## src/rtl/alu_pkg.sv

```systemverilog
// Shared types and constants for the UART-fed ALU front end.
// The inter-byte timeout is enabled by defining ALU_UART_IF_TIMEOUT_EN.
package alu_pkg;

  localparam int DEFAULT_BUS_WIDTH      = 16;
  localparam int DEFAULT_OP_WIDTH       = 6;
  localparam int DEFAULT_TIMEOUT_CYCLES = 1_000_000;

  typedef enum logic [2:0] {
    RX_A,
    RX_B,
    RX_OP,
    LATCH,
    TX_SEND,
    TX_WAIT
  } state_t;

  localparam logic [5:0] OP_ADD = 6'b100000;
  localparam logic [5:0] OP_SUB = 6'b100010;
  localparam logic [5:0] OP_AND = 6'b100100;
  localparam logic [5:0] OP_OR  = 6'b100101;
  localparam logic [5:0] OP_XOR = 6'b100110;
  localparam logic [5:0] OP_SRA = 6'b000011;
  localparam logic [5:0] OP_SRL = 6'b000010;
  localparam logic [5:0] OP_NOR = 6'b100111;

  // A counter over n lanes still needs one bit when n == 1.
  function automatic int cnt_width(input int n);
    return (n > 1) ? $clog2(n) : 1;
  endfunction

endpackage

```

## src/rtl/alu_uart_if_if.sv

```systemverilog
// Bundle of the UART-side and ALU-side signals of the ALU front end.
// master = the UART/ALU environment, slave = the frame sequencer.
interface alu_uart_bus import alu_pkg::*; #(
  parameter int BUS_WIDTH = DEFAULT_BUS_WIDTH,
  parameter int OP_WIDTH  = DEFAULT_OP_WIDTH
);
  logic [7:0]           rx_data;
  logic                 rx_done;
  logic [BUS_WIDTH-1:0] alu_result;
  logic                 tx_done;
  logic [BUS_WIDTH-1:0] data_a;
  logic [BUS_WIDTH-1:0] data_b;
  logic [OP_WIDTH-1:0]  opcode;
  logic [7:0]           tx_data;
  logic                 tx_start;
  logic                 busy;

  modport master (
    output rx_data, rx_done, alu_result, tx_done,
    input  data_a, data_b, opcode, tx_data, tx_start, busy
  );

  modport slave (
    input  rx_data, rx_done, alu_result, tx_done,
    output data_a, data_b, opcode, tx_data, tx_start, busy
  );
endinterface

```

## src/rtl/alu_uart_if_core.sv

```systemverilog
// Frame sequencer: gathers A, B and opcode bytes, latches the ALU result and
// streams it out LSB first. Optional inter-byte timeout under ALU_UART_IF_TIMEOUT_EN.
module alu_uart_if_core import alu_pkg::*; #(
  parameter int BUS_WIDTH      = DEFAULT_BUS_WIDTH,
  parameter int OP_WIDTH       = DEFAULT_OP_WIDTH,
  parameter int TIMEOUT_CYCLES = DEFAULT_TIMEOUT_CYCLES
) (
  input logic        clk,
  input logic        rst_n,
  alu_uart_bus.slave bus
);
  localparam int            NBYTES = BUS_WIDTH / 8;
  localparam int            CW     = cnt_width(NBYTES);
  localparam logic [CW-1:0] LAST   = CW'(NBYTES - 1);

  if ((BUS_WIDTH % 8) != 0 || OP_WIDTH > 8 || TIMEOUT_CYCLES < 2) begin : g_bad_cfg
    $error("alu_uart_if_core: unsupported BUS_WIDTH/OP_WIDTH/TIMEOUT_CYCLES");
  end

  state_t               state, state_nxt;
  logic [CW-1:0]        byte_cnt;
  logic [CW-1:0]        cnt_inc;
  logic [BUS_WIDTH-1:0] data_a, data_b, result;
  logic [OP_WIDTH-1:0]  opcode;
  logic [7:0]           tx_data;
  logic                 rx_phase, rx_accept, last_byte, timed_out;

  assign rx_phase  = (state == RX_A) || (state == RX_B) || (state == RX_OP);
  assign rx_accept = bus.rx_done && rx_phase;
  assign last_byte = (byte_cnt == LAST);
  assign cnt_inc   = byte_cnt + 1'b1;

`ifdef ALU_UART_IF_TIMEOUT_EN
  logic timer_en;

  // Only a frame that has actually started can time out.
  assign timer_en = rx_phase && ((state != RX_A) || (byte_cnt != '0));

  byte_timer #(.TIMEOUT_CYCLES(TIMEOUT_CYCLES)) u_byte_timer (
    .clk     (clk),
    .rst_n   (rst_n),
    .kick    (rx_accept),
    .enable  (timer_en),
    .expired (timed_out)
  );
`else
  assign timed_out = 1'b0;
`endif

  // NOTE: sequential state is written with <= so every flop samples pre-edge values.
  always_ff @(posedge clk or negedge rst_n) begin
    if (!rst_n) state <= RX_A;
    else        state <= state_nxt;
  end

  // NOTE: state_nxt gets a default before the case, so no path leaves it unassigned (no latch).
  always_comb begin
    state_nxt = state;
    case (state)
      RX_A:    if (rx_accept && last_byte) state_nxt = RX_B;
      RX_B:    if (rx_accept && last_byte) state_nxt = RX_OP;
      RX_OP:   if (rx_accept)              state_nxt = LATCH;
      LATCH:                               state_nxt = TX_SEND;
      TX_SEND:                             state_nxt = TX_WAIT;
      TX_WAIT: if (bus.tx_done)            state_nxt = last_byte ? RX_A : TX_SEND;
      default:                             state_nxt = RX_A;
    endcase
    if (timed_out) state_nxt = RX_A;
  end

  // NOTE: every data register is reset, so a frame cut by reset leaves no stale bytes behind.
  always_ff @(posedge clk or negedge rst_n) begin
    if (!rst_n) begin
      byte_cnt <= '0;
      data_a   <= '0;
      data_b   <= '0;
      opcode   <= '0;
      result   <= '0;
      tx_data  <= '0;
    end else if (timed_out) begin
      byte_cnt <= '0;
    end else begin
      case (state)
        RX_A, RX_B: begin
          if (rx_accept) begin
            for (int i = 0; i < NBYTES; i++) begin
              if (byte_cnt == CW'(i)) begin
                if (state == RX_A) data_a[8*i +: 8] <= bus.rx_data;
                else               data_b[8*i +: 8] <= bus.rx_data;
              end
            end
            byte_cnt <= last_byte ? '0 : cnt_inc;
          end
        end
        RX_OP: if (rx_accept) opcode <= bus.rx_data[OP_WIDTH-1:0];
        LATCH: begin
          result   <= bus.alu_result;
          tx_data  <= bus.alu_result[7:0];
          byte_cnt <= '0;
        end
        TX_WAIT: begin
          if (bus.tx_done) begin
            if (last_byte) begin
              byte_cnt <= '0;
            end else begin
              // Pre-load the next lane so TX_SEND presents it immediately.
              for (int i = 0; i < NBYTES; i++) begin
                if (cnt_inc == CW'(i)) tx_data <= result[8*i +: 8];
              end
              byte_cnt <= cnt_inc;
            end
          end
        end
        default: ;
      endcase
    end
  end

  assign bus.data_a   = data_a;
  assign bus.data_b   = data_b;
  assign bus.opcode   = opcode;
  assign bus.tx_data  = tx_data;
  assign bus.tx_start = (state == TX_SEND);
  assign bus.busy     = (state == LATCH) || (state == TX_SEND) || (state == TX_WAIT);
endmodule

```

## src/rtl/byte_timer.sv

```systemverilog
// Inter-byte watchdog: expires after TIMEOUT_CYCLES enabled cycles without a kick.
// Only built when ALU_UART_IF_TIMEOUT_EN is defined.
`ifdef ALU_UART_IF_TIMEOUT_EN
module byte_timer #(
  parameter int TIMEOUT_CYCLES = 1_000_000
) (
  input  logic clk,
  input  logic rst_n,
  input  logic kick,
  input  logic enable,
  output logic expired
);
  localparam int CW = $clog2(TIMEOUT_CYCLES);

  logic [CW-1:0] count;

  always_ff @(posedge clk or negedge rst_n) begin
    if (!rst_n)               count <= '0;
    else if (kick || !enable) count <= '0;
    else if (!expired)        count <= count + 1'b1;
  end

  // Fires on the TIMEOUT_CYCLES-th idle cycle since the last kick.
  assign expired = enable && !kick && (count == CW'(TIMEOUT_CYCLES - 1));
endmodule
`endif

```

## src/rtl/alu_uart_if.sv

```systemverilog
// Top level of the UART-to-ALU bridge; flat ports are bundled onto an
// alu_uart_bus for the sequencer. Optional timeout: ALU_UART_IF_TIMEOUT_EN.
module alu_uart_if import alu_pkg::*; #(
  parameter int BUS_WIDTH      = DEFAULT_BUS_WIDTH,
  parameter int OP_WIDTH       = DEFAULT_OP_WIDTH,
  parameter int TIMEOUT_CYCLES = DEFAULT_TIMEOUT_CYCLES
) (
  input  logic                 clk,
  input  logic                 reset,
  input  logic [7:0]           i_rx_data,
  input  logic                 i_rx_done,
  input  logic [BUS_WIDTH-1:0] i_alu_result,
  input  logic                 i_tx_done,
  output logic [BUS_WIDTH-1:0] o_data_a,
  output logic [BUS_WIDTH-1:0] o_data_b,
  output logic [OP_WIDTH-1:0]  o_opcode,
  output logic [7:0]           o_tx_data,
  output logic                 o_tx_start,
  output logic                 o_busy
);
  alu_uart_bus #(.BUS_WIDTH(BUS_WIDTH), .OP_WIDTH(OP_WIDTH)) bus ();

  assign bus.rx_data    = i_rx_data;
  assign bus.rx_done    = i_rx_done;
  assign bus.alu_result = i_alu_result;
  assign bus.tx_done    = i_tx_done;

  assign o_data_a   = bus.data_a;
  assign o_data_b   = bus.data_b;
  assign o_opcode   = bus.opcode;
  assign o_tx_data  = bus.tx_data;
  assign o_tx_start = bus.tx_start;
  assign o_busy     = bus.busy;

  alu_uart_if_core #(
    .BUS_WIDTH      (BUS_WIDTH),
    .OP_WIDTH       (OP_WIDTH),
    .TIMEOUT_CYCLES (TIMEOUT_CYCLES)
  ) u_core (
    .clk   (clk),
    .rst_n (reset),
    .bus   (bus.slave)
  );
endmodule

```

## config.mk

```make
export PLATFORM = asap7
export DESIGN_NAME = alu_uart_if
export DESIGN_NICKNAME = d
export VERILOG_FILES = /design/src/rtl/alu_pkg.sv /design/src/rtl/alu_uart_if_if.sv /design/src/rtl/alu_uart_if_core.sv /design/src/rtl/byte_timer.sv /design/src/rtl/alu_uart_if.sv
export SDC_FILE = /design/constraint.sdc
export NUM_CORES = 1
export LEC_CHECK = 0
export BUFFER_PORTS_ARGS = -buffer_cell BUFx4_ASAP7_75t_R
export CORE_AREA = 1 1 10.8 11
export CORNER = BC
export CTS_BUF_LIST = BUFx2_ASAP7_75t_R BUFx4_ASAP7_75t_R BUFx8_ASAP7_75t_R
export DETAILED_ROUTE_END_ITERATION = 12
export DIE_AREA = 0 0 11.8 12
export GPL_ROUTABILITY_DRIVEN = 0
export GPL_TIMING_DRIVEN = 1
export PLACE_DENSITY = 0.77
export SLEW_MARGIN = 15
export SYNTH_ARGS = -nofsm -noshare
export SYNTH_HDL_FRONTEND = slang
export SYNTH_SLANG_ARGS = --single-unit
```

## constraint.sdc

```tcl
# times in ps, capacitances in fF
create_clock -name clk -period 158 [get_ports clk]
set_input_delay 7.9 -clock clk [delete_from_list [all_inputs] [get_ports clk]]
set_output_delay 7.9 -clock clk [all_outputs]
set_load 5 [all_outputs]
```

# [Word level (Yosys, flattened, before mapping)]
# Index checks and enable logic that the tools add are counted.
[word_totals] regBits=66 inputBits=28 out_inout_bits=48 elab_cells=55
[op_classes] n_addsub=1 n_eq_ne=11 n_mux=14 bitwise=2 n_reduce_logical=18
[op_table] op="8-bit two-way mux" count=3
[op_table] op="4-bit AND reduction" count=5
[op_table] op="3-bit case mux with 6 select lines" count=1
[op_table] op="8-bit case mux with 2 select lines" count=1
[op_table] op="3-bit two-way mux" count=5
[op_table] op="2-bit inequality test, second input constant" count=4
[op_table] op="3-bit by 2-bit == test with 1-bit output, second input constant" count=2
[op_table] op="3-bit == test, second input constant" count=2
[op_table] op="3-bit AND reduction" count=2
[op_table] op="1-bit logical OR" count=4
[op_table] op="2-bit by 1-bit inequality test with 1-bit output, second input constant" count=2
[op_table] op="3-bit by 1-bit == test with 1-bit output, second input constant" count=1
[op_table] op="3-bit logical NOT" count=1
[op_table] op="1-bit two-way mux" count=3
[op_table] op="1-bit case mux with 3 select lines" count=1
[op_table] op="3-bit nonzero test" count=1
[op_table] op="1-bit logical AND" count=2
[op_table] op="1-bit NOT" count=2
[op_table] op="2-bit AND reduction" count=1
[op_table] op="2-bit nonzero test" count=1
[op_table] op="2-bit OR reduction" count=1
[op_table] op="1-bit adder, second input constant" count=1

# [Longest topological paths before layout]
# Gate-level depths: netlist of the first run.
[logic_depth] word_depth=7 depth_mapped=7 ltp_nobuf=5

# [Least setup slack after synthesis of the first run]
# No wires, ideal clock.
[synth_timing] path_type="register to register" startpoint="register u_core.state[2]" endpoint="register u_core.tx_data[5], in the netlist u_core.bus.tx_data[5]" setup_time_ps=14.6 arrival_ps=161.6 required_ps=143.4 setup_slack_ps=-18.3 path_stages_with_launch=8 n_path_buf=2 synth_period_minus_slack_ps=176.3 path_cell_list="DFFASRHQNx1 BUFx6f INVx4 AND4x1 OAI21x1 BUFx6f NAND2x1 OA21x2"
[synth_via] elab_chain_cells=3 elab_cells_between_ends=7 classes_between="4 x eq/ne; 1 x mux; 2 x reduce/logical"
[synth_lines] item="start: declaration" line="alu_uart_if_core.sv:20" source="state_t state, state_nxt;"
[synth_lines] item="start signal: assignment" line="alu_uart_if_core.sv:53" source="else state <= state_nxt;"
[synth_lines] item="3-bit == test / 3-bit by 2-bit == test with 1-bit output (equally long branches)" line="alu_uart_if_core.sv:83" source="case (state)"
[synth_lines] item="2-bit inequality test (no line) / 2-bit nonzero test (equally long branches)"
[synth_lines] item="3-bit AND reduction (no line)"
[synth_lines] item="end signal: assignment" line="alu_uart_if_core.sv:98" source="tx_data <= bus.alu_result[7:0];"
[synth_lines] item="end signal: assignment" line="alu_uart_if_core.sv:108" source="if (cnt_inc == CW'(i)) tx_data <= result[8*i +: 8];"
[synth_lines] item="end: declaration" line="alu_uart_if_core.sv:25" source="logic [7:0] tx_data;"
# Several ways; a longest one is shown, not always the timed one.
# A chain may end at the register's enable or synchronous reset.

# [Worst setup path after layout of the first run]
[layout_timing] startpoint="register u_core.state[1]" endpoint="register u_core.data_a[13], in the netlist u_core.bus.data_a[13]"
[layout_via] elab_chain_cells=5 elab_cells_between_ends=8 classes_between="2 x eq/ne; 6 x reduce/logical"
[layout_lines] item="3-bit by 1-bit == test with 1-bit output / 3-bit logical NOT (equally long branches)" line="alu_uart_if_core.sv:28, alu_uart_if_core.sv:83, alu_uart_if_core.sv:88"
[layout_lines] item="1-bit logical OR (2 in series)" line="alu_uart_if_core.sv:28" source="assign rx_phase = (state == RX_A) || (state == RX_B) || (state == RX_OP);"
[layout_lines] item="1-bit logical AND" line="alu_uart_if_core.sv:29" source="assign rx_accept = bus.rx_done && rx_phase;"
[layout_lines] item="4-bit AND reduction (no line) (*)"
[layout_lines] item="end signal: indexed assignment" line="alu_uart_if_core.sv:88" source="if (state == RX_A) data_a[8*i +: 8] <= bus.rx_data;"
[layout_lines] item="end: declaration" line="alu_uart_if_core.sv:23" source="logic [BUS_WIDTH-1:0] data_a, data_b, result;"
# Every way passes the cells marked *; elsewhere a longest branch is shown, timed or not.

==> impl_metrics.toml, run 1 <==
[outcome]
result_of_the_run = "finished, violations left"
violations = "setup timing"

[logic_synthesis]
post_synth_fa_ha_maj_area_fraction_pct = 0
yosys.area_share.simple_pct = 17.1
post_synth_xor_area_fraction_pct = 0
synth.cell_area_um2 = 46.6
synth-async-reset-ratio_pct = 100
main_combinational_cell_family_by_area_after_synthesis = "compound AO/OA/AOI/OAI gates"
synth_top_area_cell = "DFFASRHQNx1_ASAP7_75t_R"
synthMostInstantiatedCell = "DFFASRHQNx1_ASAP7_75t_R"
synthesis.yosys.warnings = 1
synth_compound_area_share_pct = 18.3
ys_ff_latch = 66
synth.area.top_cells = "DFFASRHQNx1_ASAP7_75t_R (54%), AO21x1_ASAP7_75t_R (12%), NOR2x1_ASAP7_75t_R (11%)"
synth_ff_type = "DFFASRHQNx1_ASAP7_75t_R"
synthTopCellsByCount = "DFFASRHQNx1_ASAP7_75t_R (66), AO21x1_ASAP7_75t_R (62), INVx1_ASAP7_75t_R (56), NOR2x1_ASAP7_75t_R (56), NAND2x1_ASAP7_75t_R (17)"
post-synth-top-area-fraction_pct = 53.7
share_of_synthesized_area_occupied_by_flip_flops_and_latches_pct = 53.7
netlist-cell-type-count = 27
syn-mean-instance-area_um2 = 0.144
syn_inst = 323

[critical_path]
worst_path_dominant_cell_family = "simple AND/OR/NAND/NOR gates"
critPathCapture = "u_core.bus.data_a[13]"
critical_path_required_ps = 191
crit_path_max_fanout = 8
r2r_setup_slack_ps = -17
worstRegToRegCells = 7
critical_path.cell_chain = "BUFx6f > BUFx4f > AND3x4 > AND3x4 > BUFx6f > NOR2x1 > AO21x2"
timing.rr.start = "u_core.state[1]"
worst-path-stages = 7
worst_reg2reg_endpoint = "u_core.bus.data_a[13]"
worst_setup_path_startpoint = "u_core.state[1]"
crit_arrival_ps = 208
crit_path_top_delay_cell = "DFFASRHQNx1_ASAP7_75t_R"
cp.buffers_inverters = 3
cpPeakStageDelay_ps = 46
start_kind = "flop"
crit_type = "reg2reg"
end_kind = "flop"

[pwr]
design_power_total_mw = 3.98
leakage_nw = 33.9
vdd_ir_drop_max_v = 0.0172
power-per-cell-area_mw_per_mm2 = 59400

[timing]
unrepaired_setup_endpoints_after_global_routing = "true"
fin_worst_skew_ps = 3.59
timing.final.ws_setup_ps = -17.5
finalCritPeriodShare_pct = 111
max-slew-margin-rel_pct = 41.6
final_period_minus_worst_setup_slack_ps = 175
worst-slew-pin-transition_ps = 187
drv_slew = 0
hold_viol_final = 0
setup_viol = 42
achievable_clock_frequency_mhz = 5700

[final_layout]
postLayoutCoreUtil_pct = 70.6
drive_gt1_share_pct = 39.9
n_antenna_cell = 0
fillCellCount = 459
nets = 578
area_growth_pct = 43.9

[place]
place.port_buffers = 75
post_dp_hpwl_um = 632

[die]
design.core.area_um2 = 95.0
die_footprint_um2 = 142
die_x_um = 11.8
floorplan.initialDensity_pct = 49.1
placementRows = 36
design.portCount = 76
die_h_um = 12

[clocking]
clkTransAtPathRegs_ps = 25
cts_tree = "built"
clk_root_buffer_cell = "BUFx2_ASAP7_75t_R"
cts-root-to-sink-buffers = 2
tritoncts.num_buffers = 9
clock_latency_of_the_later_clocked_register_in_the_worst_skew_pair_ps = 46
cts_max_level = 3
clock_sink_count = 66

[global_route]
grt_first_pass_wirelength_um = 1610
grtUsageTotal_pct = 8.62
maximum_number_of_pins_on_one_net_before_global_route_repair = 54
overflow_left_after_global_routing = 0
vias_in_the_first_global_route = 3483

[drt]
initialDrtViolationCount = 142
dr_total_vias = 3578
routed_wire_length_per_instance_um = 1.59
via_per_inst = 5.72
drcViolationCount = 0
final_antenna_net_count = 0
wl_um = 998
drt_first_pass_iters = 2

[job]
max_cap_violations = 0

[worst_hold_path]
min-delay-path-class = "in2reg"
[sequential cells by signal, indices dropped and copies added, names as in the netlist]
register	count
u_core.bus.tx_data	8
u_core.result	16
u_core.byte_cnt	1
u_core.bus.data_a	16
u_core.state	3
u_core.bus.opcode	6
u_core.bus.data_b	16
[area by class of cell]
cell class | count | area [um^2] | area share (%)
clock inverters | 5 | 0.365 | 0.544
clock buffers | 10 | 0.831 | 1.24
flip-flops and latches | 66 | 25.0 | 37.3
well taps | 72 | 2.10 | 3.13
inverters | 59 | 2.74 | 4.09
multi-input cells | 178 | 17.1 | 25.5
repair buffers | 170 | 16.0 | 23.9
tie cells | 66 | 2.89 | 4.31
[timing repair]
item                                    CTS  global route
endpoints found under the setup margin   49            59
cloned                                    2             3
pin swaps                                 9             4
resized for setup                        22             8
hold buffers                             59             5
setup buffers                             5             2
hold endpoints to repair                131             5
[placed cells by master (no fill, tap or decap)]
cell,instances
AND2x2_ASAP7_75t_R,2
AND2x6_ASAP7_75t_R,1
AND3x1_ASAP7_75t_R,3
AND3x2_ASAP7_75t_R,1
AND3x4_ASAP7_75t_R,5
AND4x1_ASAP7_75t_R,1
AO21x1_ASAP7_75t_R,62
AO21x2_ASAP7_75t_R,4
AO32x1_ASAP7_75t_R,1
AOI211x1_ASAP7_75t_R,2
AOI22x1_ASAP7_75t_R,1
BUFx12f_ASAP7_75t_R,1
BUFx2_ASAP7_75t_R,73
BUFx3_ASAP7_75t_R,17
BUFx4_ASAP7_75t_R,73
BUFx4f_ASAP7_75t_R,1
BUFx6f_ASAP7_75t_R,14
BUFx8_ASAP7_75t_R,1
DFFASRHQNx1_ASAP7_75t_R,66
INVx1_ASAP7_75t_R,55
INVx2_ASAP7_75t_R,3
INVx3_ASAP7_75t_R,1
INVx4_ASAP7_75t_R,4
INVx5_ASAP7_75t_R,1
NAND2x1_ASAP7_75t_R,17
NOR2x1_ASAP7_75t_R,55
NOR2x2_ASAP7_75t_R,1
OA211x2_ASAP7_75t_R,9
OA21x2_ASAP7_75t_R,8
OAI21x1_ASAP7_75t_R,2
OR2x2_ASAP7_75t_R,1
OR3x1_ASAP7_75t_R,2
TIEHIx1_ASAP7_75t_R,66
[worst min-delay path: stages]
cell	delay, ps
BUFx2_ASAP7_75t_R	10
BUFx4_ASAP7_75t_R	17
BUFx2_ASAP7_75t_R	13
AO21x1_ASAP7_75t_R	14
[routing by layer]
layer | GRT usage (%) | wire [um]
M2 | 19.0 | 353
M3 | 17.4 | 501
M4 | 2.77 | 104
M5 | 3.14 | 38
M6 | 0 | 0
M7 | 0 | 0
[metrics by stage]
step / worst slack (ps) / instance area (um^2) / setup TNS (ps) / cells / hold slack (ps)
final: -17.5 / 67.1 / -533 / 626 / 2.89
after global routing: -21.7 / 67.1 / -733 / 626 / 0.823
after CTS: -15.1 / 65.9 / -379 / 616 / 0.0797
after detailed placement: -8.37 / 59.0 / -194 / 535 / 28.3
after global placement: -6.37 / 59.0 / -134 / 535 / 28.2
after floorplan: -17.7 / 49.7 / -59.2 / 388 / -9.00
[where the power goes]
| part | internal [mW] | total [mW] | switching (mW) |
|---|---|---|---|
| registers | 1.07 | 1.31 | 0.241 |
| clock network | 0.119 | 0.351 | 0.231 |
| logic | 1.17 | 2.32 | 1.14 |
[kinds of logic (layout without fill, tap and decap cells)]
kind of cell,after synthesis,in the layout
compound gates,89,89
buf+inv,78,244
flops,66,66
other cells,1,66
simple gates,89,89
[worst min-delay path by stage]
stage	start	endpoint	slack, ps	cells after the start
finish	i_alu_result[0]	u_core.result[0]	3	4
global route	i_alu_result[0]	u_core.result[0]	0.8	4
CTS	i_alu_result[8]	u_core.result[8]	0.08	4
detailed placement	i_alu_result[10]	u_core.result[10]	28	2
global placement	i_alu_result[14]	u_core.result[14]	28	2
floorplan	reset	u_core.bus.data_a[0]	-9	0
Power figures use the tool's default switching activity.
==> inputs of run 2 (changes only) <==
- SYNTH_HIERARCHICAL: not set -> 1
- SYNTH_MINIMUM_KEEP_SIZE: not set -> 0
==> run 2 against run 1 <==
Compared with the run above:
- the run still ends with setup timing unresolved
- utilization increased by 4.1 points
- sequential share of layout area fell by 2.0 points
- clock skew is 0.14 ps higher
- largest cell class unchanged
- worst setup slack got worse by 0.95 ps
- register-to-register slack hardly changed
==> impl_metrics.toml, run 2 <==
[logic_synthesis]
synth_top_area_cell = "DFFASRHQNx1_ASAP7_75t_R"
post_synth_xor_area_fraction_pct = 0
share_of_synthesized_area_occupied_by_flip_flops_and_latches_pct = 53.4
synthTopCellsByCount = "AO21x1_ASAP7_75t_R (66), DFFASRHQNx1_ASAP7_75t_R (66), INVx1_ASAP7_75t_R (56)"
synth.cell_area_um2 = 46.9
synthesis.yosys.warnings = 33
ys_ff_latch = 66
synth_ff_type = "DFFASRHQNx1_ASAP7_75t_R"
yosys.area_share.simple_pct = 16.6
syn_inst = 323
synth.area.top_cells = "DFFASRHQNx1_ASAP7_75t_R (53%), AO21x1_ASAP7_75t_R (12%), NOR2x1_ASAP7_75t_R (8.8%)"
main_combinational_cell_family_by_area_after_synthesis = "compound AO/OA/AOI/OAI gates"
synth_compound_area_share_pct = 20.4
netlist-cell-type-count = 29
post_synth_fa_ha_maj_area_fraction_pct = 0
synth-async-reset-ratio_pct = 100
post-synth-top-area-fraction_pct = 53.4
syn-mean-instance-area_um2 = 0.145

[die]
die_h_um = 12
placementRows = 36
die_x_um = 11.8
design.portCount = 76
die_footprint_um2 = 142
floorplan.initialDensity_pct = 49.4
design.core.area_um2 = 95.0

[final_layout]
nets = 595
area_growth_pct = 51.3
fillCellCount = 439
n_antenna_cell = 0
reg_top3 = "u_core/bus.data_a x16, u_core/bus.data_b x16, u_core/result x16"
layout.cells.most_common = "BUFx4_ASAP7_75t_R"
mostFrequentLayoutCells = "BUFx4_ASAP7_75t_R (73), BUFx2_ASAP7_75t_R (72), AO21x1_ASAP7_75t_R (66), DFFASRHQNx1_ASAP7_75t_R (66), TIEHIx1_ASAP7_75t_R (66)"
postLayoutCoreUtil_pct = 74.7
design_area_um2 = 70.9
drive_gt1_share_pct = 47.6

[clocking]
clkTransAtPathRegs_ps = 23
clock_latency_of_the_later_clocked_register_in_the_worst_skew_pair_ps = 45
clock_sink_count = 66
clk_root_buffer_cell = "BUFx2_ASAP7_75t_R"
cts-root-to-sink-buffers = 2
tritoncts.num_buffers = 9
cts_max_level = 3
cts_tree = "built"

[worst_hold_path]
min-delay-path-class = "in2reg"

[outcome]
violations = "setup timing"
result_of_the_run = "finished, violations left"

[place]
post_dp_hpwl_um = 673
pre_cts_ws_ps = -5.70
place.port_buffers = 75
placed_cell_area_um2 = 60.2

[drt]
wl_um = 1100
initialDrtViolationCount = 60
drcViolationCount = 0
dr_total_vias = 3814
via_per_inst = 5.93
routed_wire_length_per_instance_um = 1.72
final_antenna_net_count = 0
drt_first_pass_iters = 2

[pwr]
power.switching_fraction_pct = 40.5
p_seq_share_pct = 31.0
power-per-cell-area_mw_per_mm2 = 61700
combinationalPowerShare_pct = 61.0
vdd_ir_drop_max_v = 0.0176
total_switching_power_mw = 1.78
leakage_nw = 37.3
design_power_total_mw = 4.38
pint_mw = 2.60
power_frac_clock_pct = 8.0

[timing]
setup_viol = 56
max-slew-margin-rel_pct = 61.9
worst-slew-pin-transition_ps = 122
timing.final.ws_setup_ps = -18.4
final_period_minus_worst_setup_slack_ps = 176
achievable_clock_frequency_mhz = 5670
finalCritPeriodShare_pct = 112
drv_slew = 0
unrepaired_setup_endpoints_after_global_routing = "true"
fin_worst_skew_ps = 3.73
hold_viol_final = 0

[critical_path]
critical_path_required_ps = 150
crit_type = "reg2out"
crit_arrival_ps = 169
crit_path_max_fanout = 3
start_kind = "flop"
end_kind = "output port"

[global_route]
vias_in_the_first_global_route = 3468
overflow_left_after_global_routing = 0
maximum_number_of_pins_on_one_net_before_global_route_repair = 38
grt_first_pass_wirelength_um = 1640
grtUsageTotal_pct = 8.88

[job]
max_cap_violations = 0
run 2: cell count changes after synthesis, sizes merged, moves of 2 or more:
cell,previous run,this run
AND3,9,5
AND4,1,3
AND5,0,2
AO21,66,70
AOI21,0,2
BUF,19,16
NOR2,56,48
OA21,8,16
run 2: cells by family after synthesis:
kind of cell	count (synthesis)
AOI/OAI and AO/OA	100
and+or+nand+nor	81
buffers and inverters	75
DFF	66
other	1
run 2: per-layer routing:
layer  GRT usage, %  wire length [um]  up-vias
M7                0                 0        -
M6                0                 0        0
M5             2.91                35        0
M4             3.26               121       41
M3             17.4               563      260
M2             20.3               383     2067
M1                -                 -     1446
run 2: path summary, 6_finish.rpt:
kind | startpoint | to | slack (ps) | cells after the start
max in group asynchronous | reset | u_core/bus.data_b[10] | 75 | 5
min in group asynchronous | reset | u_core/bus.data_a[8] | 4 | 4
hold reg to reg | u_core/bus.tx_data[1] | u_core/bus.tx_data[1] | 52 | 2
hold / removal | i_tx_done | u_core/state[2] | 3 | 4
setup reg to reg | u_core/state[2] | u_core/bus.tx_data[0] | -16 | 7
setup / recovery | u_core/state[1] | o_busy | -18 | 5
run 2: final cells by class:
type	instances	area [um^2]	share of cell area, %
timing repair inverter	1	0.0875	0.123
clock inverter	3	0.190	0.267
tie	66	2.89	4.07
multi-input combinational	181	19.2	27.0
timing repair buffer	183	17.8	25.1
clock buffer	12	0.977	1.38
inverter	59	2.74	3.86
sequential	66	25.0	35.3
tap	72	2.10	2.96
run 2: power by group through the flow:
stage               Combinational [mW]  Clock (mW)  Sequential [mW]
floorplan                         1.64           0             1.31
global placement                  2.23           0             1.34
detailed placement                2.25           0             1.34
CTS                               2.44       0.346             1.31
global route                      2.76       0.365             1.38
finish                            2.67       0.349             1.36
run 2: what timing repair did:
| item | in CTS | in global routing |
|---|---|---|
| endpoints found under the hold margin | 131 | 6 |
| gates cloned | 3 | 3 |
| setup buffers | 12 | 9 |
| pin swaps | 12 | 8 |
| hold buffers | 54 | 6 |
| resized for setup | 22 | 40 |
| endpoints found under the setup margin | 54 | 57 |
run 2: per-stage QoR:
step	TNS, ps	hold WS (ps)	std cells
2_1_floorplan	-184	-9.00	388
4_1_cts	-222	0.432	625
3_3_place_gp	-49.4	28.1	541
5_1_grt	-771	0.700	643
3_5_place_dp	-69.8	28.4	541
6_report	-537	2.59	643
run 2: critical path, cell delays in order (launching register included):
cell and delay, ps:
DFFASRHQNx1_ASAP7_75t_R 48, BUFx3_ASAP7_75t_R 19, NOR2x2_ASAP7_75t_R 9, AND2x4_ASAP7_75t_R 15, AO21x1_ASAP7_75t_R 17, BUFx6f_ASAP7_75t_R 15
==> inputs of run 3 (changes only) <==
- CORE_AREA: 1 1 10.8 11 -> 1 1 10.7 10.9
- DIE_AREA: 0 0 11.8 12 -> 0 0 11.7 11.9
- PLACE_DENSITY: 0.77 -> 0.78
==> run 3 against run 2 <==
Compared with the run above:
- the flow still finishes with violations (setup timing)
- non-clock buffer count is 3 lower
- final area fell by 0.47%
- total power down 0.61%
- clock skew shrank 0.21 ps
- register-to-register slack about the same
- worst setup slack improved by 0.91 ps
==> impl_metrics.toml, run 3 (synthesis results as in run 2) <==
[place]
placed_cell_area_um2 = 60.4
place_inst = 542
post_dp_hpwl_um = 689
place.port_buffers = 75

[pwr]
power_frac_clock_pct = 9.2
total_switching_power_mw = 1.76
vdd_ir_drop_max_v = 0.0208
pint_mw = 2.60
leakage_nw = 37.8
combinationalPowerShare_pct = 60.3
power-per-cell-area_mw_per_mm2 = 61700
power.switching_fraction_pct = 40.3
p_seq_share_pct = 30.5
design_power_total_mw = 4.35

[final_layout]
layout.cells.most_common = "BUFx4_ASAP7_75t_R"
design_area_um2 = 70.6
reg_top3 = "u_core/bus.data_a x16, u_core/bus.data_b x16, u_core/result x16"
n_antenna_cell = 0
nets = 593
postLayoutCoreUtil_pct = 75.2
instances_no_fill = 642
drive_gt1_share_pct = 44.2
area_growth_pct = 50.6
mostFrequentLayoutCells = "BUFx4_ASAP7_75t_R (74), BUFx2_ASAP7_75t_R (72), AO21x1_ASAP7_75t_R (66), DFFASRHQNx1_ASAP7_75t_R (66), TIEHIx1_ASAP7_75t_R (66)"

[die]
die_x_um = 11.7
design.core.area_um2 = 94.0
design.portCount = 76
die_footprint_um2 = 139
placementRows = 36
floorplan.initialDensity_pct = 49.9
die_h_um = 11.9

[timing]
fin_worst_skew_ps = 3.52
worst-slew-pin-transition_ps = 151
timing.final.ws_setup_ps = -17.5
hold_viol_final = 0
drv_slew = 0
fin_setup_tns_ps = -659
achievable_clock_frequency_mhz = 5700
unrepaired_setup_endpoints_after_global_routing = "true"
setup_viol = 59
max-slew-margin-rel_pct = 52.8
final_period_minus_worst_setup_slack_ps = 176
finalCritPeriodShare_pct = 111

[global_route]
maximum_number_of_pins_on_one_net_before_global_route_repair = 45
vias_in_the_first_global_route = 3631
grt_first_pass_wirelength_um = 1760
grtUsageTotal_pct = 9.93
overflow_left_after_global_routing = 0

[drt]
via_per_inst = 6.13
final_antenna_net_count = 0
routed_wire_length_per_instance_um = 1.79
initialDrtViolationCount = 168
wl_um = 1150
drcViolationCount = 0
drt_first_pass_iters = 4
dr_total_vias = 3934

[job]
max_cap_violations = 0

[critical_path]
end_kind = "output port"
crit_path_max_fanout = 3
path_common_cell = "BUFx6f_ASAP7_75t_R"
crit_type = "reg2out"
crit_path_top_delay_cell = "DFFASRHQNx1_ASAP7_75t_R"
critical_path.cell_chain = "BUFx3 > INVx3 > BUFx6f > AND3x1 > BUFx6f"
crit_arrival_ps = 168
timing.rr.start = "u_core/state[1]"
worst_setup_path_startpoint = "u_core/state[2]"
start_kind = "flop"
cpPeakStageDelay_ps = 47
critical_path_required_ps = 150

[clocking]
clock_latency_of_the_later_clocked_register_in_the_worst_skew_pair_ps = 46
clkTransAtPathRegs_ps = 26
clock_sink_count = 66
tritoncts.num_buffers = 9
cts_tree = "built"
cts_max_level = 3
cts-root-to-sink-buffers = 2
clk_root_buffer_cell = "BUFx2_ASAP7_75t_R"

[outcome]
violations = "setup timing"
result_of_the_run = "finished, violations left"

[worst_hold_path]
hold_start = "i_alu_result[5]"
min-delay-path-class = "in2reg"
run 3: cell count changes in the layout (fill, tap and decap cells not counted), sizes merged:
cell  before  now
INV       63   64
AND4       3    4
AND2       4    5
BUF      195  191
run 3: area by class of cell:
| cell class | instances | area (um^2) |
|---|---|---|
| Timing Repair Buffer | 180 | 18.0 |
| Clock buffer | 11 | 1.01 |
| Fill cell | 430 | 23.3 |
| Clock inverter | 5 | 0.437 |
| Sequential cell | 66 | 25.0 |
| Inverter | 59 | 2.73 |
| Multi-Input combinational cell | 183 | 18.4 |
| Tap cell | 72 | 2.10 |
| Tie cell | 66 | 2.89 |
run 3: layer usage:
layer  wire length (um)  vias to the layer above  share of wire (%)  GRT usage [%]
M1                    -                     1447                  -              -
M2                  378                     2128                 33           22.9
M3                  597                      313                 52           20.1
M4                  137                       46                 12           2.81
M5                   38                        0                3.3           2.89
M6                    0                        0                  0              0
M7                    0                        -                  0              0
run 3: critical path: cells and delay by family (launching register included):
family	cells	cell delay (ps)
buffers and inverters	4	54
AND/OR/NAND/NOR	1	19
flip-flops	1	47
run 3: final timing paths:
path / slack, ps / endpoint / cells past startpoint
min reg2reg: 49 / u_core/bus.tx_data[0] / 2
max: -18 / o_tx_start / 5
max reg2reg: -17 / u_core/bus.data_b[2] / 7
max in group asynchronous: 56 / u_core/result[4] / 6
min: 2 / u_core/result[5] / 4
min in group asynchronous: 11 / u_core/bus.data_a[8] / 5
run 3: power groups by stage:
stage | combinational, mW | sequential [mW] | clock (mW)
floorplan | 1.64 | 1.31 | 0
global placement | 2.26 | 1.33 | 0
detailed placement | 2.28 | 1.33 | 0
CTS | 2.49 | 1.31 | 0.402
global route | 2.71 | 1.34 | 0.420
finish | 2.63 | 1.33 | 0.401
run 3: metrics by stage:
step,setup slack [ps],hold slack (ps)
6_report,-17.5,2.00
5_1_grt,-22.7,-0.121
4_1_cts,-16.4,0.345
3_5_place_dp,-9.08,28.4
3_3_place_gp,-7.64,28.2
2_1_floorplan,-19.3,-9.00
run 3: what timing repair did:
action	in CTS	in global routing
hold buffers	58	5
endpoints found under the setup margin	56	64
endpoints found under the hold margin	131	5
gates resized for setup	27	23
cloned	6	2
setup buffers	10	3
pin swaps	21	12
